Note: the PDK is modified. The flow below ran on ASAP7 with modified .lib files, in which the cells' delays, pin capacitances and power were randomly rescaled. The results are therefore not those of the original ASAP7. The other PDK files (.lef, .gds, wire RC) are unchanged.

`config.mk`:
```
export PLATFORM = asap7
export DESIGN_NAME = uart_frame_ctrl
export DESIGN_NICKNAME = d
export VERILOG_FILES = /design/src/rtl/uart_frame_ctrl.sv
export SDC_FILE = /design/constraint.sdc
export NUM_CORES = 1
export LEC_CHECK = 0
export BC_NLDM_LIB_FILES = /design/modified/asap7sc7p5t_AO_RVT_FF_nldm_211120.lib /design/modified/asap7sc7p5t_INVBUF_RVT_FF_nldm_220122.lib /design/modified/asap7sc7p5t_OA_RVT_FF_nldm_211120.lib /design/modified/asap7sc7p5t_SIMPLE_RVT_FF_nldm_211120.lib /design/modified/asap7sc7p5t_SEQ_RVT_FF_nldm_220123.lib
export BUFFER_PORTS_ARGS = -buffer_cell BUFx2_ASAP7_75t_R
export CAP_MARGIN = 20
export CORE_MARGIN = 1
export CORE_UTILIZATION = 45
export CORNER = BC
export DETAILED_ROUTE_END_ITERATION = 12
export PLACE_DENSITY_LB_ADDON = 0.15
export SLEW_MARGIN = 20
export SYNTH_ARGS = -nofsm -noshare
export SYNTH_HDL_FRONTEND = slang
export SYNTH_SLANG_ARGS = --single-unit
```
`constraint.sdc`:
```
# times in ps, capacitances in fF
create_clock -name sys_clk -period 230 [get_ports sys_clk]
set_input_delay 11.5 -clock sys_clk [delete_from_list [all_inputs] [get_ports sys_clk]]
set_output_delay 11.5 -clock sys_clk [all_outputs]
set_load 3 [all_outputs]
```
`src/rtl/uart_frame_ctrl.sv`:
```
// rtl/uart_frame_ctrl.sv - 6-byte command frame sequencer with checksum, inter-byte timeout and write strobe
module uart_frame_ctrl #(
    parameter int          CLK_FRE     = 50_000_000,
    parameter int          TIMEOUT_CNT = 50_000,
    parameter logic [7:0]  HEAD0       = 8'h55,
    parameter logic [7:0]  HEAD1       = 8'hA5
) (
    input  logic        sys_clk,
    input  logic        sys_rst,
    input  logic [7:0]  rx_data,
    input  logic        rx_done,
    output logic        wr_en,
    output logic [7:0]  wr_addr,
    output logic [15:0] wr_data,
    output logic        frame_err,
    output logic [1:0]  err_code,
    output logic        busy
);

    if (CLK_FRE < 1 || TIMEOUT_CNT < 2 || TIMEOUT_CNT > 24'hFF_FFFF) begin : g_param_check
        $error("uart_frame_ctrl: parameter out of range");
    end

    localparam logic [23:0] TO_LAST = 24'(TIMEOUT_CNT - 1);

    typedef enum logic [2:0] {
        S_IDLE,
        S_HEAD1,
        S_ADDR,
        S_DATH,
        S_DATL,
        S_CHK
    } state_t;

    state_t      state_q,     state_d;
    logic [7:0]  sum_q,       sum_d;
    logic [23:0] cnt_q,       cnt_d;
    logic [7:0]  addr_sh_q,   addr_sh_d;
    logic [7:0]  dath_sh_q,   dath_sh_d;
    logic [7:0]  datl_sh_q,   datl_sh_d;
    logic        wr_en_q,     wr_en_d;
    logic [7:0]  wr_addr_q,   wr_addr_d;
    logic [15:0] wr_data_q,   wr_data_d;
    logic        frame_err_q, frame_err_d;
    logic [1:0]  err_code_q,  err_code_d;
    logic        busy_q,      busy_d;

    always_ff @(posedge sys_clk or posedge sys_rst) begin
        if (sys_rst) begin
            state_q     <= S_IDLE;
            sum_q       <= 8'h00;
            cnt_q       <= 24'd0;
            addr_sh_q   <= 8'h00;
            dath_sh_q   <= 8'h00;
            datl_sh_q   <= 8'h00;
            wr_en_q     <= 1'b0;
            wr_addr_q   <= 8'h00;
            wr_data_q   <= 16'h0000;
            frame_err_q <= 1'b0;
            err_code_q  <= 2'b00;
            busy_q      <= 1'b0;
        end else begin
            state_q     <= state_d;
            sum_q       <= sum_d;
            cnt_q       <= cnt_d;
            addr_sh_q   <= addr_sh_d;
            dath_sh_q   <= dath_sh_d;
            datl_sh_q   <= datl_sh_d;
            wr_en_q     <= wr_en_d;
            wr_addr_q   <= wr_addr_d;
            wr_data_q   <= wr_data_d;
            frame_err_q <= frame_err_d;
            err_code_q  <= err_code_d;
            busy_q      <= busy_d;
        end
    end

    always_comb begin
        state_d     = state_q;
        sum_d       = sum_q;
        addr_sh_d   = addr_sh_q;
        dath_sh_d   = dath_sh_q;
        datl_sh_d   = datl_sh_q;
        wr_en_d     = 1'b0;
        wr_addr_d   = wr_addr_q;
        wr_data_d   = wr_data_q;
        frame_err_d = 1'b0;
        err_code_d  = err_code_q;

        if (state_q == S_IDLE || rx_done) begin
            cnt_d = 24'd0;
        end else begin
            cnt_d = cnt_q + 24'd1;
        end

        // A byte landing on the terminal-count cycle takes priority over the timeout.
        if (rx_done) begin
            case (state_q)
                S_IDLE: begin
                    if (rx_data == HEAD0) begin
                        state_d = S_HEAD1;
                        sum_d   = 8'h00;
                    end
                end
                S_HEAD1: begin
                    if (rx_data == HEAD1) begin
                        state_d = S_ADDR;
                    end else if (rx_data == HEAD0) begin
                        state_d = S_HEAD1;
                        sum_d   = 8'h00;
                    end else begin
                        state_d = S_IDLE;
                    end
                end
                S_ADDR: begin
                    addr_sh_d = rx_data;
                    sum_d     = sum_q + rx_data;
                    state_d   = S_DATH;
                end
                S_DATH: begin
                    dath_sh_d = rx_data;
                    sum_d     = sum_q + rx_data;
                    state_d   = S_DATL;
                end
                S_DATL: begin
                    datl_sh_d = rx_data;
                    sum_d     = sum_q + rx_data;
                    state_d   = S_CHK;
                end
                S_CHK: begin
                    if (rx_data == sum_q) begin
                        wr_en_d   = 1'b1;
                        wr_addr_d = addr_sh_q;
                        wr_data_d = {dath_sh_q, datl_sh_q};
                    end else begin
                        frame_err_d = 1'b1;
                        err_code_d  = 2'b01;
                    end
                    state_d = S_IDLE;
                end
                default: state_d = S_IDLE;
            endcase
        end else if (state_q != S_IDLE && cnt_q == TO_LAST) begin
            frame_err_d = 1'b1;
            err_code_d  = 2'b10;
            state_d     = S_IDLE;
            cnt_d       = 24'd0;
        end

        busy_d = (state_d != S_IDLE);
    end

    assign wr_en     = wr_en_q;
    assign wr_addr   = wr_addr_q;
    assign wr_data   = wr_data_q;
    assign frame_err = frame_err_q;
    assign err_code  = err_code_q;
    assign busy      = busy_q;

endmodule

```
`asap7_excerpts/config.mk`:
```
# Excerpt of asap7/config.mk
# The design's config.mk overrides what is set with ?=.
export DONT_USE_CELLS          = *x1p*_ASAP7* *xp*_ASAP7*
export DONT_USE_CELLS          += SDF* ICG*
export MIN_ROUTING_LAYER       ?= M2
export MIN_CLK_ROUTING_LAYER   ?= M4
export MAX_ROUTING_LAYER       ?= M7
```
`asap7_excerpts/tech.lef`:
```
# Excerpt of asap7/lef/asap7_tech_1x_201209.lef
LAYER M2
  TYPE ROUTING ;
  DIRECTION HORIZONTAL ;
  WIDTH 0.018 ;
  PITCH 0.045 0.036 ;
END M2
LAYER M3
  TYPE ROUTING ;
  DIRECTION VERTICAL ;
  PITCH 0.036 ;
  WIDTH 0.018 ;
END M3
LAYER M4
  TYPE ROUTING ;
  DIRECTION HORIZONTAL ;
  PITCH 0.048 ;
  WIDTH 0.024 ;
END M4
LAYER M5
  TYPE ROUTING ;
  DIRECTION VERTICAL ;
  PITCH 0.048 ;
  WIDTH 0.024 ;
END M5
LAYER M6
  TYPE ROUTING ;
  DIRECTION HORIZONTAL ;
  PITCH 0.064 ;
  WIDTH 0.032 ;
END M6
LAYER M7
  TYPE ROUTING ;
  DIRECTION VERTICAL ;
  PITCH 0.064 ;
  WIDTH 0.032 ;
  TYPE ROUTING ;
  DIRECTION VERTICAL ;
END M7
# Excerpt of asap7/lef/asap7sc7p5t_28_R_1x_220121a.lef
SITE asap7sc7p5t
  CLASS CORE ;
  SIZE 0.054 BY 0.270 ;
END asap7sc7p5t
```
`asap7_excerpts/setRC.tcl`:
```
# Excerpt of asap7/setRC.tcl
# Resistance in kohm and capacitance in fF, per um of wire. Final timing uses extracted values instead.
set_layer_rc -layer M2 -resistance 4.62311E-02 -capacitance 1.84542E-01
set_layer_rc -layer M3 -resistance 3.63251E-02 -capacitance 1.53955E-01
set_layer_rc -layer M4 -resistance 2.03083E-02 -capacitance 1.89434E-01
set_layer_rc -layer M5 -resistance 1.93005E-02 -capacitance 1.71593E-01
set_layer_rc -layer M6 -resistance 1.18619E-02 -capacitance 1.76146E-01
set_layer_rc -layer M7 -resistance 1.25311E-02 -capacitance 1.47030E-01
set_wire_rc -signal -resistance 3.23151E-02 -capacitance 1.73323E-01
set_wire_rc -clock -resistance 5.13971E-02 -capacitance 1.44549E-01
```
`asap7_excerpts/modified/cells.lib`:
```
/* modified .lib: these are not the original PDK's values */
/* Excerpt of the modified library that the flow read. It holds, for a selection of cell families,
   the type with the most instances after synthesis of the first run. It also covers part of the
   worst setup path after layout of the first run. Delay tables are given for some arcs of that
   path, cut to the rows and columns near its slews and loads. Further tables are examples, with
   their first few index points only. All files have the units and conditions of the first.
   Everything else is left out. */
/* /design/modified/asap7sc7p5t_AO_RVT_FF_nldm_211120.lib (modified) */
library (asap7sc7p5t_AO_RVT_FF_nldm_211120) {
  delay_model : table_lookup;
  capacitive_load_unit (1,ff);
  leakage_power_unit : "1pW";
  time_unit : "1ps";
  voltage_unit : "1V";
  nom_voltage : 0.77;
  lu_table_template (delay_template_7x7_x1) {
    variable_1 : input_net_transition;
    variable_2 : total_output_net_capacitance;
  }
  cell (AOI21x1_ASAP7_75t_R) {
    area : 0.11664;
    leakage_power () {
      value : 113.11;
    }
    pin (Y) {
      direction : output;
      function : "(!A1 * !B) + (!A2 * !B)";
      max_capacitance : 23.04;
      timing () {
        related_pin : "A1";
        timing_sense : negative_unate;
        timing_type : combinational;
        cell_rise (delay_template_7x7_x1) {
          index_1 ("5, 10, 20");
          index_2 ("0.36, 0.72");
          values ( \
            "3.34216, 3.92245", \
            "3.86868, 4.51378", \
            "4.58904, 5.33184" \
          );
        }
      }
    }
    pin (A1) {
      direction : input;
      capacitance : 1.21499;
      rise_capacitance : 1.19881;
      fall_capacitance : 1.21499;
    }
    pin (A2) {
      direction : input;
      capacitance : 1.06797;
      rise_capacitance : 1.06706;
      fall_capacitance : 1.06797;
    }
    pin (B) {
      direction : input;
      capacitance : 1.21679;
      rise_capacitance : 1.21679;
      fall_capacitance : 1.21435;
    }
  }
}
/* /design/modified/asap7sc7p5t_INVBUF_RVT_FF_nldm_220122.lib (modified) */
library (asap7sc7p5t_INVBUF_RVT_FF_nldm_211120) {
  lu_table_template (delay_template_7x7_x1) {
    variable_1 : input_net_transition;
    variable_2 : total_output_net_capacitance;
  }
  cell (BUFx2_ASAP7_75t_R) {
    area : 0.0729;
    leakage_power () {
      value : 96.5462;
    }
    pin (Y) {
      direction : output;
      function : "A";
      max_capacitance : 92.16;
    }
    pin (A) {
      direction : input;
      capacitance : 0.767466;
      rise_capacitance : 0.767466;
      fall_capacitance : 0.767019;
    }
  }
  cell (BUFx3_ASAP7_75t_R) {
    area : 0.08748;
    pin (Y) {
      direction : output;
      function : "A";
      max_capacitance : 92.16;
      timing () {
        related_pin : "A";
        timing_sense : positive_unate;
        timing_type : combinational;
        cell_fall (delay_template_7x7_x1) {
          index_1 ("10, 20, 40");
          index_2 ("2.88, 5.76, 11.52, 23.04");
          values ( \
            "8.31643, 9.77962, 12.3714, 17.2799", \
            "9.9799, 11.4458, 14.0445, 18.9491", \
            "12.5245, 14.0554, 16.7053, 21.6332" \
          );
        }
      }
    }
    pin (A) {
      direction : input;
      capacitance : 0.922372;
      rise_capacitance : 0.922177;
      fall_capacitance : 0.922372;
    }
  }
  cell (INVx1_ASAP7_75t_R) {
    area : 0.04374;
    leakage_power () {
      value : 56.0999;
    }
    pin (Y) {
      direction : output;
      function : "!A";
      max_capacitance : 46.08;
      timing () {
        related_pin : "A";
        timing_sense : negative_unate;
        timing_type : combinational;
        cell_rise (delay_template_7x7_x1) {
          index_1 ("5, 10, 20");
          index_2 ("0.72, 1.44, 2.88");
          values ( \
            "3.4492, 4.76071, 7.32886", \
            "4.43076, 5.87751, 8.43409", \
            "5.81985, 7.74158, 10.7698" \
          );
        }
      }
    }
    pin (A) {
      direction : input;
      capacitance : 0.615344;
      rise_capacitance : 0.61531;
      fall_capacitance : 0.615344;
    }
  }
}
/* /design/modified/asap7sc7p5t_OA_RVT_FF_nldm_211120.lib (modified) */
library (asap7sc7p5t_OA_RVT_FF_nldm_211120) {
  lu_table_template (delay_template_7x7_x1) {
    variable_1 : input_net_transition;
    variable_2 : total_output_net_capacitance;
  }
  cell (OA21x2_ASAP7_75t_R) {
    area : 0.10206;
    leakage_power () {
      value : 262.832;
    }
    pin (Y) {
      direction : output;
      function : "(A1 * B) + (A2 * B)";
      max_capacitance : 92.16;
      timing () {
        related_pin : "A1";
        timing_sense : positive_unate;
        timing_type : combinational;
        cell_rise (delay_template_7x7_x1) {
          index_1 ("5, 10, 20");
          index_2 ("1.44, 2.88, 5.76");
          values ( \
            "12.6241, 14.6666, 18.1654", \
            "13.8037, 15.8467, 19.3427", \
            "16.0653, 18.0873, 21.5762" \
          );
        }
      }
    }
    pin (A1) {
      direction : input;
      capacitance : 0.612173;
      rise_capacitance : 0.604019;
      fall_capacitance : 0.612173;
    }
    pin (A2) {
      direction : input;
      capacitance : 0.642005;
      rise_capacitance : 0.642005;
      fall_capacitance : 0.641937;
    }
    pin (B) {
      direction : input;
      capacitance : 0.629958;
      rise_capacitance : 0.629958;
      fall_capacitance : 0.622959;
    }
  }
}
/* /design/modified/asap7sc7p5t_SIMPLE_RVT_FF_nldm_211120.lib (modified) */
library (asap7sc7p5t_SIMPLE_RVT_FF_nldm_250407) {
  lu_table_template (delay_template_7x7) {
    variable_1 : input_net_transition;
    variable_2 : total_output_net_capacitance;
  }
  power_lut_template (power_template_7x7) {
    variable_1 : input_transition_time;
    variable_2 : total_output_net_capacitance;
  }
  cell (AND2x2_ASAP7_75t_R) {
    area : 0.08748;
    cell_leakage_power : 130.687;
    leakage_power () {
      value : 130.687;
    }
    pin (Y) {
      direction : output;
      function : "(A * B)";
      max_capacitance : 92.16;
      timing () {
        related_pin : "B";
        timing_sense : positive_unate;
        timing_type : combinational;
        cell_rise (delay_template_7x7) {
          index_1 ("5, 10, 20");
          index_2 ("1.44, 2.88");
          values ( \
            "9.31366, 10.921", \
            "10.2447, 11.8451", \
            "11.9514, 13.5508" \
          );
        }
      }
      internal_power () {
        related_pin : "B";
        rise_power (power_template_7x7) {
          index_1 ("5, 10");
          index_2 ("1.44, 2.88");
          values ( \
            "0.323385, 0.334184", \
            "0.318496, 0.327935" \
          );
        }
      }
    }
    pin (A) {
      direction : input;
      capacitance : 0.723875;
      rise_capacitance : 0.723875;
      fall_capacitance : 0.709422;
    }
    pin (B) {
      direction : input;
      capacitance : 0.738574;
      rise_capacitance : 0.737458;
      fall_capacitance : 0.738574;
    }
  }
  cell (FAx1_ASAP7_75t_R) {
    area : 0.20412;
    cell_leakage_power : 244.322;
    leakage_power () {
      value : 244.322;
    }
    pin (CON) {
      direction : output;
      function : "(!A * !B) + (!A * !CI) + (!B * !CI)";
      max_capacitance : 46.08;
      timing () {
        related_pin : "A";
        timing_sense : negative_unate;
        timing_type : combinational;
        cell_rise (delay_template_7x7) {
          index_1 ("5, 10");
          index_2 ("0.72, 1.44");
          values ( \
            "11.7987, 14.9738", \
            "12.9363, 16.1221" \
          );
        }
      }
    }
    pin (SN) {
      direction : output;
      function : "(A * B * !CI) + (A * !B * CI) + (!A * B * CI) + (!A * !B * !CI)";
      max_capacitance : 46.08;
    }
    pin (A) {
      direction : input;
      capacitance : 2.45194;
      rise_capacitance : 2.45194;
      fall_capacitance : 2.44968;
    }
    pin (B) {
      direction : input;
      capacitance : 2.69038;
      rise_capacitance : 2.68645;
      fall_capacitance : 2.69038;
    }
    pin (CI) {
      direction : input;
      capacitance : 1.98155;
      rise_capacitance : 1.97885;
      fall_capacitance : 1.98155;
    }
  }
  cell (NAND2x1_ASAP7_75t_R) {
    area : 0.08748;
    cell_leakage_power : 153.348;
    leakage_power () {
      value : 153.348;
    }
    pin (Y) {
      direction : output;
      function : "(!A) + (!B)";
      max_capacitance : 46.08;
      timing () {
        related_pin : "A";
        timing_sense : negative_unate;
        timing_type : combinational;
        cell_rise (delay_template_7x7) {
          index_1 ("5, 10");
          index_2 ("0.72, 1.44");
          values ( \
            "6.35905, 8.0009", \
            "7.70306, 9.35472" \
          );
        }
      }
      internal_power () {
        related_pin : "B";
        rise_power (power_template_7x7) {
          index_1 ("5, 10, 20");
          index_2 ("0.72, 1.44");
          values ( \
            "0.147625, 0.161402", \
            "0.134643, 0.146596", \
            "0.130053, 0.137204" \
          );
        }
      }
    }
    pin (A) {
      direction : input;
      capacitance : 1.39188;
      rise_capacitance : 1.39188;
      fall_capacitance : 1.34845;
    }
    pin (B) {
      direction : input;
      capacitance : 1.39391;
      rise_capacitance : 1.39183;
      fall_capacitance : 1.39391;
    }
  }
  cell (NOR2x1_ASAP7_75t_R) {
    area : 0.08748;
    cell_leakage_power : 89.4522;
    leakage_power () {
      value : 89.4522;
    }
    pin (Y) {
      direction : output;
      function : "(!A * !B)";
      max_capacitance : 46.08;
      timing () {
        related_pin : "A";
        timing_sense : negative_unate;
        timing_type : combinational;
        cell_rise (delay_template_7x7) {
          index_1 ("5, 10, 20");
          index_2 ("0.72, 1.44");
          values ( \
            "4.39324, 5.61638", \
            "5.18236, 6.44454", \
            "6.199, 7.70387" \
          );
        }
      }
    }
    pin (A) {
      direction : input;
      capacitance : 1.47074;
      rise_capacitance : 1.42121;
      fall_capacitance : 1.47074;
    }
    pin (B) {
      direction : input;
      capacitance : 1.49066;
      rise_capacitance : 1.49066;
      fall_capacitance : 1.48801;
    }
  }
  cell (OR3x1_ASAP7_75t_R) {
    area : 0.08748;
    cell_leakage_power : 88.8242;
    leakage_power () {
      value : 88.8242;
    }
    pin (Y) {
      direction : output;
      function : "(A) + (B) + (C)";
      max_capacitance : 46.08;
    }
    pin (A) {
      direction : input;
      capacitance : 0.77136;
      rise_capacitance : 0.77136;
      fall_capacitance : 0.769911;
    }
    pin (B) {
      direction : input;
      capacitance : 0.723561;
      rise_capacitance : 0.709723;
      fall_capacitance : 0.723561;
    }
    pin (C) {
      direction : input;
      capacitance : 0.762596;
      rise_capacitance : 0.747132;
      fall_capacitance : 0.762596;
    }
  }
  cell (OR5x1_ASAP7_75t_R) {
    area : 0.11664;
    pin (Y) {
      direction : output;
      function : "(A) + (B) + (C) + (D) + (E)";
      max_capacitance : 46.08;
      timing () {
        related_pin : "E";
        timing_sense : positive_unate;
        timing_type : combinational;
        cell_fall (delay_template_7x7) {
          index_1 ("20, 40, 80");
          index_2 ("1.44, 2.88, 5.76");
          values ( \
            "29.5744, 33.6986, 40.4841", \
            "31.4884, 35.6169, 42.4276", \
            "33.9762, 38.2286, 45.1362" \
          );
        }
      }
    }
    pin (A) {
      direction : input;
      capacitance : 0.669461;
      rise_capacitance : 0.669461;
      fall_capacitance : 0.667214;
    }
    pin (B) {
      direction : input;
      capacitance : 0.616524;
      rise_capacitance : 0.603079;
      fall_capacitance : 0.616524;
    }
    pin (C) {
      direction : input;
      capacitance : 0.614159;
      rise_capacitance : 0.600062;
      fall_capacitance : 0.614159;
    }
    pin (D) {
      direction : input;
      capacitance : 0.614638;
      rise_capacitance : 0.599446;
      fall_capacitance : 0.614638;
    }
    pin (E) {
      direction : input;
      capacitance : 0.662746;
      rise_capacitance : 0.646586;
      fall_capacitance : 0.662746;
    }
  }
  cell (TIEHIx1_ASAP7_75t_R) {
    area : 0.04374;
    cell_leakage_power : 0.873494;
    leakage_power () {
      value : 0.873494;
    }
    pin (H) {
      direction : output;
      function : "1";
    }
  }
  cell (XOR2x2_ASAP7_75t_R) {
    area : 0.16038;
    cell_leakage_power : 249.198;
    leakage_power () {
      value : 249.198;
    }
    pin (Y) {
      direction : output;
      function : "(A * !B) + (!A * B)";
      max_capacitance : 92.16;
      timing () {
        related_pin : "B";
        timing_sense : non_unate;
        timing_type : combinational;
        cell_rise (delay_template_7x7) {
          index_1 ("10, 20");
          index_2 ("1.44, 2.88, 5.76");
          values ( \
            "21.8372, 24.0953, 27.9387", \
            "24.383, 26.6391, 30.4845" \
          );
        }
      }
    }
    pin (A) {
      direction : input;
      capacitance : 1.11533;
      rise_capacitance : 1.02897;
      fall_capacitance : 1.11533;
    }
    pin (B) {
      direction : input;
      capacitance : 1.21155;
      rise_capacitance : 1.21155;
      fall_capacitance : 1.20422;
    }
  }
}
/* /design/modified/asap7sc7p5t_SEQ_RVT_FF_nldm_220123.lib (modified) */
library (asap7sc7p5t_SEQ_RVT_FF_nldm_220123) {
  lu_table_template (delay_template_7x7) {
    variable_1 : input_net_transition;
    variable_2 : total_output_net_capacitance;
  }
  power_lut_template (passive_power_template_7x1) {
    variable_1 : input_transition_time;
  }
  cell (DFFASRHQNx1_ASAP7_75t_R) {
    area : 0.37908;
    leakage_power () {
      value : 236.432;
    }
    pin (QN) {
      direction : output;
      function : "IQN";
      max_capacitance : 46.08;
      timing () {
        related_pin : "CLK";
        timing_sense : non_unate;
        timing_type : rising_edge;
        cell_fall (delay_template_7x7) {
          index_1 ("10, 20");
          index_2 ("5.76, 11.52");
          values ( \
            "32.4379, 41.1377", \
            "34.0088, 42.707" \
          );
        }
      }
    }
    pin (CLK) {
      direction : input;
      capacitance : 0.503152;
      rise_capacitance : 0.503152;
      fall_capacitance : 0.502958;
      internal_power () {
        when : "(!D * !RESETN * !SETN * !QN)";
        rise_power (passive_power_template_7x1) {
          index_1 ("5, 10");
          values ( \
            "0.26091, 0.257135" \
          );
        }
      }
    }
    pin (D) {
      direction : input;
      capacitance : 0.623429;
      rise_capacitance : 0.623429;
      fall_capacitance : 0.620511;
    }
    pin (RESETN) {
      direction : input;
      capacitance : 0.802909;
      rise_capacitance : 0.802909;
      fall_capacitance : 0.800303;
    }
    pin (SETN) {
      direction : input;
      capacitance : 1.16446;
      rise_capacitance : 1.16211;
      fall_capacitance : 1.16446;
    }
    ff (IQN,IQNN) {
      clear : "!SETN";
      clocked_on : "CLK";
      next_state : "!D";
      preset : "!RESETN";
    }
  }
}
```
# results with the modified .lib
# == After elaboration in Yosys (flattened, before gate mapping) ==
# Cells that the tools add are included.
# totals
in_bits,11
elab_cells,63
register_bits,88
# classes
mux,23
add_sub_neg,2
n_eq_ne,12
n_reduce_logical,14
# op_table
cell,count
two-way mux 24 bit,3
adder 24 x 1 -> 24 bit (second input constant),1
equality test 24 x 16 -> 1 bit (second input constant),1
case mux 8 bit (3 select lines),1
two-way mux 8 bit,2
case mux 3 bit (5 select lines),1
two-way mux 2 bit,5
two-way mux 3 bit,3
AND reduction 3 bit,3
nonzero test 3 bit,3
adder 8 bit,1
equality test 8 x 7 -> 1 bit (second input constant),1
equality test 8 bit,1
equality test 8 bit (second input constant),1
two-way mux 1 bit,8
equality test 3 x 2 -> 1 bit (second input constant),2
equality test 3 bit (second input constant),2
AND reduction 2 bit,3
inequality test 2 bit (second input constant),2
equality test 3 x 1 -> 1 bit (second input constant),1
zero test 3 bit,1
OR reduction 3 bit,1
inequality test 2 x 1 -> 1 bit (second input constant),1
nonzero test 2 bit,1
other kinds (2),2

# == Longest topological paths before layout ==
# Gate-level depths: netlist of the first run.
# logic_depth
ltp_word,6
depth_mapped,10
ltp_nobuf,10

# == Worst setup path before layout of the first run ==
# OpenSTA, ideal clock, no wires.
# synth_path
kind,register -> register
from,register cnt_q[0]
to,register cnt_q[22]
arrival_time_ps,200.5
setup_time_ps,8.1
stages_incl_launch_ff,7
slack_ps,21.4
required_time_ps,221.9
synth_period_minus_slack_ps,208.6
path_buffers,0
cell_sequence,DFFASRHQNx1 > OR5x1 > OR5x1 > OR4x2 > OR5x1 > XOR2x2 > AND2x2
# synth_between
elab_chain_cells,4
elab_cells_between_ends,6
classes_between,add/sub (1); eq/ne (1); mux (3); reduce/logical (1)
# synth_lines
item,line,text
"start, declared",37,"logic [23:0] cnt_q, cnt_d;"
"start signal, assigned",65,cnt_q <= cnt_d;
adder 24 x 1 -> 24 bit / equality test 24 x 16 -> 1 bit (equally long branches),"93, 143",
two-way mux 24 bit / logical AND 1 bit (equally long branches),"90, 143",
two-way mux 24 bit,143,end else if (state_q != S_IDLE && cnt_q == TO_LAST) begin
two-way mux 24 bit (*),97,if (rx_done) begin
via cnt_d[22],37,
# Mark *: on every way through the listed nets, which the timed path passes. The rest lies on a longest branch.
# A chain may end at the register's enable or synchronous reset.

# == Final worst setup path of the first run ==
# layout_path
from,register cnt_q[0]
to,register cnt_q[17]
# Same word-level chain as after synthesis.

# == The excerpt's cells in the synthesized netlist of the first run ==
# synth_cells_by_type
cell,count,area_um2
DFFASRHQNx1,88,33.359
INVx1,55,2.406
NAND2x1,41,3.587
AND2x2,39,3.412
OA21x2,33,3.368
AOI21x1,29,3.383
BUFx2,17,1.239
XOR2x2,13,2.085
OR3x1,11,0.962
OR5x1,6,0.700
NOR2x1,5,0.437
FAx1,2,0.408
TIEHIx1,1,0.044
types not in the excerpt (23),86,9.637
all cells,426,65.027

# == Worst setup path after layout of the first run, arc by arc ==
# Loads are pin plus wire capacitance. Wire resistance can move a delay away from a plain table lookup.
# layout_launch
kind,register -> register
launch_clock_arrival_ps,26.0
# layout_path_arcs
cell,arc,edges,input_wire_delay_ps,in_slew_ps,fanout,load_fF,arc_delay_ps
DFFASRHQNx1,CLK->QN,rise->fall,0.0,10.6,6,5.80,32.5
OR5x1,A->Y,fall->fall,0.3,23.5,5,4.99,34.7
OR5x1,E->Y,fall->fall,0.5,27.8,4,3.96,36.8
OR4x2,C->Y,fall->fall,0.4,23.4,2,1.70,27.9
BUFx3,A->Y,fall->fall,0.1,10.1,6,5.78,9.4
OR3x4,C->Y,fall->fall,0.9,7.9,3,3.31,28.1
XOR2x2,B->Y,fall->rise,0.2,11.6,1,0.77,21.2
AND2x2,B->Y,rise->rise,0.1,6.0,1,0.70,8.7
# layout_path_end
arrival_time_ps,227.7
required_time_ps,249.5
slack_ps,21.8

# results with the modified .lib
==> results of run 1 <==
==> cell families after synthesis <==
family | count (synthesis)
AO/OA/AOI/OAI | 98
buffers and inverters | 72
other | 1
flip-flops | 88
XOR/XNOR | 16
adder cells (fa/ha/maj) | 4
AND/OR/NAND/NOR | 147
==> worst reg2reg max path: stages, from the launching register on <==
cell                     delay, ps
DFFASRHQNx1_ASAP7_75t_R         32
OR5x1_ASAP7_75t_R               35
OR5x1_ASAP7_75t_R               37
OR4x2_ASAP7_75t_R               28
BUFx3_ASAP7_75t_R                9
OR3x4_ASAP7_75t_R               29
XOR2x2_ASAP7_75t_R              21
AND2x2_ASAP7_75t_R               9
==> state kept, by name, indices dropped and copies added, names as in the netlist <==
| name | count |
|---|---|
| addr_sh_q | 8 |
| frame_err | 1 |
| dath_sh_q | 8 |
| err_code | 2 |
| wr_en | 1 |
| state_q | 3 |
| busy | 1 |
| cnt_q | 24 |
| wr_data | 16 |
| sum_q | 8 |
| datl_sh_q | 8 |
| wr_addr | 8 |
==> power by group <==
group | leakage, nW | internal (W) | switching [W]
registers | 12.8 | 0.000477 | 0.000118
logic | 44.2 | 0.000169 | 0.000237
clock network | 1.60 | 0.000155 | 0.000205
==> cell usage in the layout (no fill, tap or decap), types with 3 or more instances in the layout <==
cell type / instances
OA211x2_ASAP7_75t_R: 5
OAI21x1_ASAP7_75t_R: 15
TIEHIx1_ASAP7_75t_R: 88
BUFx4_ASAP7_75t_R: 9
NAND2x1_ASAP7_75t_R: 41
DFFASRHQNx1_ASAP7_75t_R: 88
OR3x1_ASAP7_75t_R: 11
OR5x1_ASAP7_75t_R: 6
XNOR2x2_ASAP7_75t_R: 3
OR4x1_ASAP7_75t_R: 9
BUFx2_ASAP7_75t_R: 40
XOR2x2_ASAP7_75t_R: 13
AND3x1_ASAP7_75t_R: 17
AO21x1_ASAP7_75t_R: 5
OR2x2_ASAP7_75t_R: 4
OA21x2_ASAP7_75t_R: 33
AND4x1_ASAP7_75t_R: 8
BUFx3_ASAP7_75t_R: 4
AOI21x1_ASAP7_75t_R: 29
INVx1_ASAP7_75t_R: 55
AND2x2_ASAP7_75t_R: 39
NOR2x1_ASAP7_75t_R: 5
==> cell usage after synthesis, drive strengths merged, types with 3 or more instances <==
| cell | instances | area [um^2] |
|---|---|---|
| AND2 | 39 | 3.41 |
| AND3 | 17 | 1.49 |
| AND4 | 8 | 0.816 |
| AO21 | 5 | 0.437 |
| AOI21 | 29 | 3.38 |
| BUF | 17 | 1.24 |
| DFFASRHQN | 88 | 33.4 |
| INV | 55 | 2.41 |
| NAND2 | 41 | 3.59 |
| NOR2 | 5 | 0.437 |
| OA21 | 33 | 3.37 |
| OA211 | 5 | 0.583 |
| OAI21 | 15 | 1.75 |
| OR2 | 6 | 0.583 |
| OR3 | 13 | 1.22 |
| OR4 | 10 | 1.04 |
| OR5 | 6 | 0.700 |
| XNOR2 | 3 | 0.481 |
| XOR2 | 13 | 2.08 |
==> routing by layer <==
metal / share of wire / GRT usage / up-vias
M1: - / - / 1576
M2: 0.41 / 0.176 / 2369
M3: 0.48 / 0.147 / 198
M4: 0.071 / 0.0254 / 39
M5: 0.029 / 0.0255 / 0
M6: 0 / 0 / 0
M7: 0 / 0 / -
==> per-stage QoR <==
stage | power (W) | utilization | area, um^2 | cells
after floorplan | 0.000954 | - | 68.8 | 513
after global placement | 0.00100 | 0.516 | 73.5 | 628
after detailed placement | 0.00101 | 0.516 | 73.5 | 628
after CTS | 0.00137 | 0.528 | 75.2 | 643
after global routing | 0.00142 | 0.529 | 75.3 | 644
final | 0.00136 | 0.529 | 75.3 | 644
==> worst min path at each step <==
stage	start	end	slack, ps	cells after the start
after global routing	rx_done	state_q[0]	0.09	2
after floorplan	rx_data[0]	addr_sh_q[0]	18	1
after CTS	rx_data[1]	addr_sh_q[1]	0.5	2
after detailed placement	datl_sh_q[3]	wr_data[3]	22	1
after global placement	dath_sh_q[7]	wr_data[15]	22	1
final	sys_rst	wr_addr[1]	-3	3
==> final cells by class <==
type	count	area [um^2]	area share
Sequential cell	88	33.4	0.443
Tap cell	88	2.57	0.0341
Clock buffer	13	1.50	0.0199
Timing Repair Buffer	45	3.41	0.0453
Tie cell	88	3.85	0.0511
Inverter	55	2.41	0.0320
Multi-Input combinational cell	265	28.0	0.372
Clock inverter	2	0.204	0.00271
==> repair_timing <==
action | in CTS | in global routing
hold buffers | 0 | 1
hold endpoints to repair | 0 | 1
endpoints found under the setup margin | 0 | 0
==> reports/results.txt, run 1 <==
The run finished, with violations left. The checks that failed: negative hold slack. The delay of the slowest cell on the worst path came out at 37 ps.

VDD sags by at most 4.05 mV. Setup repair after global routing left no endpoint under its margin. The worst path buffer plus inverter count works out to 1.

The number of nets with antenna violations after routing is 0, and the synthesized-area fraction occupied by ao, oa, aoi and oai cells is 0.172. Timing would allow up to 4.80 GHz. The count of buffers added on input and output ports is 39. In the routed layout, each cell is associated on average with a via count of 6.49. For the pin count of the biggest net entering global routing, the log shows 89.

By instance count, the cell type seen most on the critical path is OR5x1_ASAP7_75t_R. OpenSTA, run right after detailed placement, puts the worst setup slack at 23.0 ps. By area, the combinational part of the netlist is dominated by simple AND/OR/NAND/NOR gates. The cell count after synthesis is 426. The post-layout minimum cycle time is 208 ps, and the number of buffers inserted to repair setup after CTS is 0. TritonCTS created 9 clock buffers. The maximum fanout count along the critical path came out at 6. The final hold slack came out at -2.79 ps. The logs give 799 um for the placed wire-length estimate after detailed placement and 1.16 mm for the detailed-route wire length.

During I/O placement, the number of pins put on the boundary was 40. The tools report the placeable core region as 142 um^2. The cell class contributing the biggest share of worst-path delay was simple AND/OR/NAND/NOR gates.

Global routing finished with a remaining overflow of 0. The worst-case reg-to-reg path depth is 7, and the share of synthesized area occupied by flip-flops and latches is 0.513. In this run, synthesis produced a sequential element count of 88. Counting the fill cells in the layout gives 767. Critical path's slowest cell: OR5x1_ASAP7_75t_R. For the standard-cell row count, the log shows 44. The number of different library cells used by synthesis comes to 36. The floorplan step defined a die boundary enclosing 197 um^2. In this run the static leakage power is 58.5 nW. The xor/xnor share of the synthesized area works out to 0.0395. The initial core utilization came out at 0.457. The clock reaches the later pin of the worst-skew pair after 27 ps. The capture point of the worst path is cnt_q[17]. The die outline height came out at 14.0 um.

After the first detailed-routing iteration, the DRC count stood at 124. The worst setup path is captured at a register. The minimum setup slack among reg-to-reg paths is 22 ps, and the simple-gate share of the synthesized area is 0.209.

In this run the horizontal extent of the chip is 14.0 um. The number of vias after detailed routing was 4182; the share of synthesized cell area in full adder, half adder and majority cells was 0.0103. The critical path runs through a total of 7 cells.

The number of levels the H-tree was split into came out at 3. The worst register-to-register path begins at cnt_q[0]. Post-CTS repair changed the size of 0 cells.

The final worst-path setup slack came out at 21.8 ps. The routed design uses 82 um of M4 wire. The part of the cycle the worst path needs was 0.905. The post-synthesis async set-or-reset flop share came out at 1.00. At the end of the flow, the number of nets in the layout was 565. The synthesized area per cell was 0.153 um^2. Tracing the worst setup path back leads to its startpoint at cnt_q[0].

Setup violations remaining at the end of the flow were counted as 0. Layout cell share with drive strength beyond 1: 0.299. The wire length the detailed router placed on M2 is 479 um. The tools report the root buffer selected by CTS as BUFx4_ASAP7_75t_R. In this run the deepest clock path goes through 2 buffers. The tree built by TritonCTS fans out to 88 sinks.

The routed design uses 558 um of M3 wire. At the pin with the least slew margin, the transition time is 172 ps. Kind of start point of the critical path: a register. Between clock sinks in the finished design, the worst skew comes to 2.22 ps.

For the global router's overall resource usage, the log shows 0.0760. The worst endpoint required time was 249 ps. The tools report the max-slew violation count as 0.

For the worst setup path, the data arrival time is 228 ps. TritonCTS built the clock tree. The mean routed wirelength per cell works out to 1.79 um.

Headroom to the max-slew limit: 0.464. The synthesized area is 65.0 um^2, and the count of endpoints failing hold in the final timing report is 1. The global-route wire length before repair was 1.90 mm; the detailed-router iteration count before antenna repair was 4.

The commonest register cell after synthesis was DFFASRHQNx1_ASAP7_75t_R. In this run the worst hold path is classified as input port to async pin. The area growth from synthesis to layout is 15.8%. For the final RePlAce weighted congestion, the log shows 0.527. For the total number of yosys warnings, the log shows 1.

The critical path is of the register to register type. Setup total negative slack on the finished layout was measured at 0 ps. The endpoint identified for the worst register-to-register timing path is cnt_q[17]. The DRC violation count after routing was 0.

Dividing total power by cell area gives a power density of 18100 nW/um^2. The logs give 3894 for the via count of the first global-routing pass and 0 for the count of inserted antenna diode cells. Clock-pin slew was measured on the worst setup and hold paths at 11 ps. The signal on the critical path passes through OR5x1 > OR5x1 > OR4x2 > BUFx3 > OR3x4 > XOR2x2 > AND2x2. The tool flagged a number of max-cap violations equal to 0.
Note: power is estimated with default switching activity, not from simulation.
==> inputs of run 2 (changes only) <==
Settings changed: CORE_UTILIZATION 45 to 36.
# results with the modified .lib
==> run 2 against run 1 <==
Non-clock buffer count is 3 higher. Sequential power is essentially flat. Utilization fell by 9.9 points. Combinational power barely moved. Critical endpoint unchanged. Total power grew 1.5%. The run now ends clean. Clock-buffer cell count unchanged. Global-route usage decreased by 1.0 points. Cell count increased by 2.2%. Die area rose by 21%. Largest power group unchanged. Sequential cell count unchanged.
==> reports/results.txt, run 2 (synthesis gave the netlist of run 1 again) <==
The run finished with clean final reports. The number of logic stages on the critical path including buffering came out at 7 (unchanged). The max-slew violation count came out at 0 (unchanged).

The clock latency reported for the late side of the worst-skew pair came out at 27 ps (about the same). Sequence of cells on the critical path: OR5x1 > OR5x1 > OR4x2 > BUFx3 > OR3x4 > XOR2x2 > AND2x2 (unchanged). The overall overflow remaining after global route is 0 (unchanged), and the final layout net count is 568 (was 565).

The worst path buffer plus inverter count was 1 (unchanged); the placed wire-length estimate after detailed placement was 861 um (was 799 um). The leakage power summed over all cells came out at 59.1 nW (was 58.5 nW). The mean routed wirelength per cell is 1.88 um (was 1.79 um), and the x dimension of the die is 15.4 um (was 14.0 um). The upper clock frequency limit was 4.96 GHz (was 4.80 GHz). The worst reg2reg path endpoint is cnt_q[17] (unchanged). The cell type with the highest occurrence count on the critical path is OR5x1_ASAP7_75t_R (unchanged). For the total I/O pin count, the log shows 40 (unchanged). The part of the cycle the worst path needs works out to 0.877 (was 0.905).

The combinational cell fraction of total power is 0.295 (was 0.298). The switching power summed over all nets was 0.000561 W (was 0.000560 W). The tools report the detailed-router iteration count before antenna repair as 3 (was 4).

The number of levels the H-tree was split into was 3 (unchanged); the number of vias per cell was 6.54 (was 6.49). Top library cells by usage in the layout, fill and taps aside: 88 x DFFASRHQNx1_ASAP7_75t_R, 88 x TIEHIx1_ASAP7_75t_R, 56 x INVx1_ASAP7_75t_R (was 88 x DFFASRHQNx1_ASAP7_75t_R, 88 x TIEHIx1_ASAP7_75t_R, 55 x INVx1_ASAP7_75t_R). The path class of the lowest-slack min-delay path was input port to register (was input port to async pin).

The register with the highest flop count was cnt_q (unchanged). The tools report the first-iteration detailed-routing DRC count as 119 (was 124). The final RePlAce weighted congestion is 0.544 (was 0.527), and the fill cell total of the finished layout is 925 (was 767). The logs give 0 (unchanged) for the DRC violation count after routing and 9 (unchanged) for the total clock buffers created by CTS. M3 wire length: 578 um (was 558 um). The number of I/O port buffers works out to 39 (unchanged). The final-layout setup total negative slack was 0 ps (unchanged); the layout cell share with drive strength beyond 1 was 0.302 (was 0.299).

For the setup-violating endpoint count in the final report, the log shows 0 (unchanged). The actual transition at the worst max-transition pin works out to 116 ps (was 172 ps). The area after detailed placement was 74.0 um^2 (was 73.5 um^2); the largest vdd supply drop was 3.97 mV (was 4.05 mV). The clock group share of total power is 0.274 (was 0.264), and the post-layout minimum cycle time is 202 ps (was 208 ps).

Reg-to-reg critical path startpoint: cnt_q[0] (unchanged). Headroom to the max-slew limit: 0.636 (was 0.464). The end-of-flow core utilization was 0.429 (was 0.529). The run gives 0.431 (was 0.437) as the part of the power in registers. Setup repair after global routing left no endpoint under its margin.

The number of vias after detailed routing was 4305 (was 4182). The endpoint type of the worst setup path is a register (unchanged). The startpoint identified for the worst hold timing path is rx_done. The logs give 49 (was 89) for the pin count of the biggest net entering global routing and 0.0659 (was 0.0760) for the global router's overall resource usage. Flip-flop count of the largest register, all copies and words added: 24 (unchanged). The via count of the first global-routing pass was 3907 (was 3894). Critical path's slowest cell: OR5x1_ASAP7_75t_R (unchanged). The maximum fanout count along the critical path works out to 6 (unchanged).

The highest layer used for signal routing was M5 (unchanged). Worst-case reg-to-reg path depth: 7 (unchanged). The endpoint arrival time on the critical path was 220 ps (was 228 ps); the global-route wire length before repair was 2.01 mm (was 1.90 mm).

Detailed-route wire length: 1.24 mm (was 1.16 mm). The worst endpoint required time was 248 ps (was 249 ps). The start-to-end type of the worst setup path is register to register (unchanged).

The number of buffers inserted to repair setup after CTS is 0 (unchanged), and the count of endpoints failing hold in the final timing report is 0 (was 1). The placeable core region came out at 177 um^2 (was 142 um^2). The area growth from synthesis to layout is 16.9% (was 15.8%). The number of nets with antenna violations after routing is 0 (unchanged), and the worst setup skew after layout is 2.18 ps (was 2.22 ps).

The logs give 0 (unchanged) for the count of max-cap constraint violations and 0.367 (was 0.457) for the initial core utilization. The run gives 0 (unchanged) as the count of inserted antenna diode cells. Kind of start point of the critical path: a register (unchanged). The M4 layer wire length in the routed design was 95 um (was 82 um); the minimum setup slack among reg-to-reg paths was 28 ps (was 22 ps).

The delay of the slowest cell on the worst path works out to 36 ps (was 37 ps). The tools report the launching instance or port of the critical path as cnt_q[0] (unchanged). The power density normalized to cell area was 18200 nW/um^2 (was 18100 nW/um^2); the proportion of total power due to net switching was 0.406 (was 0.411). The overall power was 0.00138 W (was 0.00136 W). The logs give 76.0 um^2 (was 75.3 um^2) for the post-route standard cell area excluding fillers and 2 (unchanged) for the maximum buffer depth of the clock tree. The clock sink count was 88 (unchanged). For hold timing, the worst endpoint is state_q[0]. The cell class contributing the biggest share of worst-path delay is simple AND/OR/NAND/NOR gates (unchanged). TritonCTS built the clock tree. The worst hold path passes through 2 cells. The clock-pin transition on the worst setup and hold timing paths was 11 ps (about the same). For the internal power of the cells, the log shows 0.000821 W (was 0.000801 W). Standard-cell row count: 49 (was 44).

Root buffer selected by CTS: BUFx4_ASAP7_75t_R (unchanged). The die outline height works out to 15.4 um (was 14.0 um). The wire length the detailed router placed on M2 came out at 533 um (was 479 um). The die footprint came out at 238 um^2 (was 197 um^2).
==> run 2: cell type report <==
type / instances / area, um^2 / share of cell area
clock inverter: 3 / 0.233 / 0.00307
multi-input combinational: 265 / 28.0 / 0.368
clock buffer: 13 / 1.62 / 0.0213
tie: 88 / 3.85 / 0.0506
timing repair buffer: 48 / 3.72 / 0.0489
inverter: 55 / 2.41 / 0.0316
tap: 98 / 2.86 / 0.0376
sequential: 88 / 33.4 / 0.439
==> run 2: power groups by stage <==
stage / registers, W / clock network [W] / logic, W
after detailed placement: 0.000603 / 0 / 0.000404
after CTS: 0.000596 / 0.000386 / 0.000407
final: 0.000595 / 0.000379 / 0.000408
after global placement: 0.000603 / 0 / 0.000401
after global routing: 0.000603 / 0.000402 / 0.000431
after floorplan: 0.000593 / 0 / 0.000361
==> run 2: worst max-delay path by stage <==
stage / end
4_1_cts: cnt_q[17]
6_report: cnt_q[17]
2_1_floorplan: cnt_q[22]
3_3_place_gp: cnt_q[17]
5_1_grt: cnt_q[17]
3_5_place_dp: cnt_q[17]
==> run 2: worst reg2reg max path, stage by stage (launching register included) <==
cell and delay [ps]:
DFFASRHQNx1_ASAP7_75t_R 32, OR5x1_ASAP7_75t_R 28, OR5x1_ASAP7_75t_R 36, OR4x2_ASAP7_75t_R 29
BUFx3_ASAP7_75t_R 10, OR3x4_ASAP7_75t_R 29, XOR2x2_ASAP7_75t_R 22, AND2x2_ASAP7_75t_R 9
==> run 2: repair_timing <==
action	CTS	global route
hold buffers	1	1
hold endpoints to repair	7	1
resized for setup	0	0
endpoints found under the setup margin	0	0
==> run 2: metrics by stage <==
step           hold WS [ps]  setup slack (ps)  instances
4_1_cts               0.550              29.5        657
5_1_grt              0.0854              25.0        658
2_1_floorplan          17.6              21.4        513
3_3_place_gp           22.1              31.8        640
6_report              0.971              28.2        658
3_5_place_dp           22.0              31.2        640
==> run 2: layer usage <==
metal | global-route usage | up-vias
M7 | 0 | -
M6 | 0 | 0
M5 | 0.0198 | 0
M4 | 0.0176 | 31
M3 | 0.122 | 230
M2 | 0.164 | 2461
M1 | - | 1583
==> inputs of run 3 (changes only) <==
Settings changed: CORE_ASPECT_RATIO set to 1.4.
# results with the modified .lib
==> run 3 against run 2 <==
Clock power about the same. Die area up 0.32%. Critical path depth unchanged. Critical endpoint unchanged. Utilization up 0.55 points. Critical path type unchanged. Combinational power about the same.
==> reports/results.txt, run 3 (synthesis gave the netlist of run 1 again) <==
The post-layout minimum cycle time is 211 ps (was 202 ps), and the number of nets with antenna violations after routing is 0 (unchanged). The part of the power in registers is 0.431 (about the same). The setup-violating endpoint count in the final report was 0 (unchanged); the standard-cell row count was 58 (was 49). The tools report the capture point of the worst path as cnt_q[17] (unchanged).

The worst setup skew after layout is 2.46 ps (was 2.18 ps), and the switching power summed over all nets is 0.000577 W (was 0.000561 W). The overall overflow remaining after global route was 0 (unchanged); the end-of-flow core utilization was 0.435 (was 0.429). The total clock buffers created by CTS came out at 9 (unchanged).

Root buffer selected by CTS: BUFx4_ASAP7_75t_R (unchanged). The number of vias per cell is 6.21 (was 6.54), and the die footprint is 239 um^2 (was 238 um^2). The die outline height is 17.9 um (was 15.4 um). Total I/O pin count: 40 (unchanged).

The logs give 624 um (was 578 um) for the M3 wire length and 855 um (was 861 um) for the placed wire-length estimate after detailed placement. The final worst-path setup slack came out at 19.2 ps (was 28.2 ps). Delay of the slowest cell on the worst path: 37 ps (was 36 ps). The tools report the kind of start point of the critical path as a register (unchanged).

The wire length the detailed router placed on M2 came out at 456 um (was 533 um). The max-slew violation count is 0 (unchanged). The register with the highest flop count is cnt_q (unchanged). The logs give 88 (unchanged) for the clock sink count and 0.368 (was 0.367) for the initial core utilization. Global-route wire length before repair: 1.96 mm (was 2.01 mm). The M4 layer wire length in the routed design was 67 um (was 95 um); the power density normalized to cell area was 17900 nW/um^2 (was 18200 nW/um^2). The tools report the launching instance or port of the critical path as cnt_q[0] (unchanged). The internal power of the cells was 0.000801 W (was 0.000821 W); the mean routed wirelength per cell was 1.76 um (was 1.88 um). The run gives 0 (unchanged) as the count of inserted antenna diode cells.

The clock latency reported for the late side of the worst-skew pair was 27 ps (about the same). The run gives 0 (unchanged) as the DRC violation count after routing. The maximum fanout count along the critical path was 6 (unchanged); the part of the cycle the worst path needs was 0.917 (was 0.877). The worst endpoint required time came out at 248 ps (about the same). The tools report the headroom to the max-slew limit as 0.655 (was 0.636).

TritonCTS built the clock tree. The via count of the first global-routing pass was 3986 (was 3907). For the first-iteration detailed-routing DRC count, the log shows 109 (was 119). The leakage power summed over all cells was 59.2 nW (was 59.1 nW). The worst-case reg-to-reg path depth came out at 7 (unchanged). The clock-pin transition on the worst setup and hold timing paths is 12 ps (was 11 ps), and the number of levels the H-tree was split into is 3 (unchanged).

The global router's overall resource usage is 0.0643 (was 0.0659), and the x dimension of the die is 13.4 um (was 15.4 um). The largest vdd supply drop was 8.66 mV (was 3.97 mV); the actual transition at the worst max-transition pin was 110 ps (was 116 ps). The minimum setup slack among reg-to-reg paths came out at 19 ps (was 28 ps). The path class of the lowest-slack min-delay path was input port to register (unchanged).

For the count of endpoints failing hold in the final timing report, the log shows 0 (unchanged). The tools report the worst reg2reg path endpoint as cnt_q[17] (unchanged). Count of max-cap constraint violations: 0 (unchanged). The flow ran to the end, and the final reports show no timing, DRC or antenna violations. The cell type with the highest occurrence count on the critical path was OR5x1_ASAP7_75t_R (unchanged). Flip-flop count of the largest register, all copies and words added: 24 (unchanged). Sequence of cells on the critical path: OR5x1 > OR5x1 > OR4x2 > BUFx3 > OR3x4 > XOR2x2 > AND2x2 (unchanged).

The maximum buffer depth of the clock tree came out at 2 (unchanged). The layout cell share with drive strength beyond 1 was 0.306 (was 0.302). The highest layer used for signal routing is M5 (unchanged). Combinational cell fraction of total power: 0.295 (about the same). The number of I/O port buffers was 39 (unchanged); the upper clock frequency limit was 4.74 GHz (was 4.96 GHz). Placeable core region: 177 um^2 (about the same). The number of vias after detailed routing is 4213 (was 4305). The endpoint type of the worst setup path was a register (unchanged).

The reg-to-reg critical path startpoint was cnt_q[0] (unchanged). For the pin count of the biggest net entering global routing, the log shows 67 (was 49). The clock group share of total power was 0.274 (about the same).

Setup repair after global routing left no endpoint under its margin. Critical path's slowest cell: OR5x1_ASAP7_75t_R (unchanged). Final layout net count: 570 (was 568).

The final hold slack was 1.22 ps (was 0.971 ps). The start-to-end type of the worst setup path was register to register (unchanged). The pre-CTS setup slack is 22.4 ps (was 31.2 ps).

The final RePlAce weighted congestion came out at 0.545 (was 0.544). The detailed-router iteration count before antenna repair was 3 (unchanged); the final-layout setup total negative slack was 0 ps (unchanged). The detailed-route wire length is 1.19 mm (was 1.24 mm), and the area growth from synthesis to layout is 18.1% (was 16.9%). Top library cells by usage in the layout, fill and taps aside: 88 x DFFASRHQNx1_ASAP7_75t_R, 88 x TIEHIx1_ASAP7_75t_R, 55 x INVx1_ASAP7_75t_R (was 88 x DFFASRHQNx1_ASAP7_75t_R, 88 x TIEHIx1_ASAP7_75t_R, 56 x INVx1_ASAP7_75t_R). Endpoint arrival time on the critical path: 229 ps (was 220 ps). Proportion of total power due to net switching: 0.419 (was 0.406).
## run 3: power by group through the flow
| stage | clock [W] | sequential (W) | combinational [W] |
|---|---|---|---|
| after floorplan | 0 | 0.000593 | 0.000361 |
| after global placement | 0 | 0.000602 | 0.000402 |
| after detailed placement | 0 | 0.000603 | 0.000403 |
| after CTS | 0.000385 | 0.000595 | 0.000406 |
| after global routing | 0.000402 | 0.000601 | 0.000430 |
| final | 0.000377 | 0.000594 | 0.000407 |
## run 3: critical path: cells and delay by family (launching register included)
family,cells,cell delay [ps]
DFF,1,32
and+or+nand+nor,5,137
buffers and inverters,1,9
xor gates and xnor gates,1,21
## run 3: how the worst min path moves through the flow
stage          depth (start not counted)          from            to
3_3_place_gp                           1  dath_sh_q[3]   wr_data[11]
4_1_cts                                2    rx_data[5]  dath_sh_q[5]
2_1_floorplan                          1    rx_data[0]  addr_sh_q[0]
3_5_place_dp                           1  dath_sh_q[2]   wr_data[10]
6_report                               2    rx_data[0]  dath_sh_q[0]
5_1_grt                                2    rx_data[0]  addr_sh_q[0]
## run 3: timing repair
action	in CTS	in global routing
setup buffers	0	0
endpoints found under the hold margin	2	5
resized for setup	0	0
hold buffers	2	4
## run 3: area by class of cell
| class | count | area, um^2 |
|---|---|---|
| Clock inverter | 4 | 0.671 |
| Inverter | 55 | 2.41 |
| Clock buffer | 12 | 1.39 |
| Sequential cell | 88 | 33.4 |
| Multi-Input combinational cell | 265 | 28.0 |
| Tie cell | 88 | 3.85 |
| Timing Repair Buffer | 50 | 3.78 |
| Fill cell | 911 | 99.9 |
| Tap cell | 116 | 3.38 |
## run 3: stage by stage
step | total power (W) | instances | area [um^2]
final | 0.00138 | 678 | 76.8
after global routing | 0.00143 | 678 | 76.8
after CTS | 0.00139 | 674 | 76.5
after detailed placement | 0.00101 | 656 | 74.3
after global placement | 0.00100 | 656 | 74.3
after floorplan | 0.000954 | 513 | 68.8
## run 3: metal layers
metal | vias up | GRT usage
M3 | 145 | 0.136
M2 | 2451 | 0.135
M1 | 1587 | -
M6 | 0 | 0
M7 | - | 0
M4 | 30 | 0.0162
M5 | 0 | 0.0279
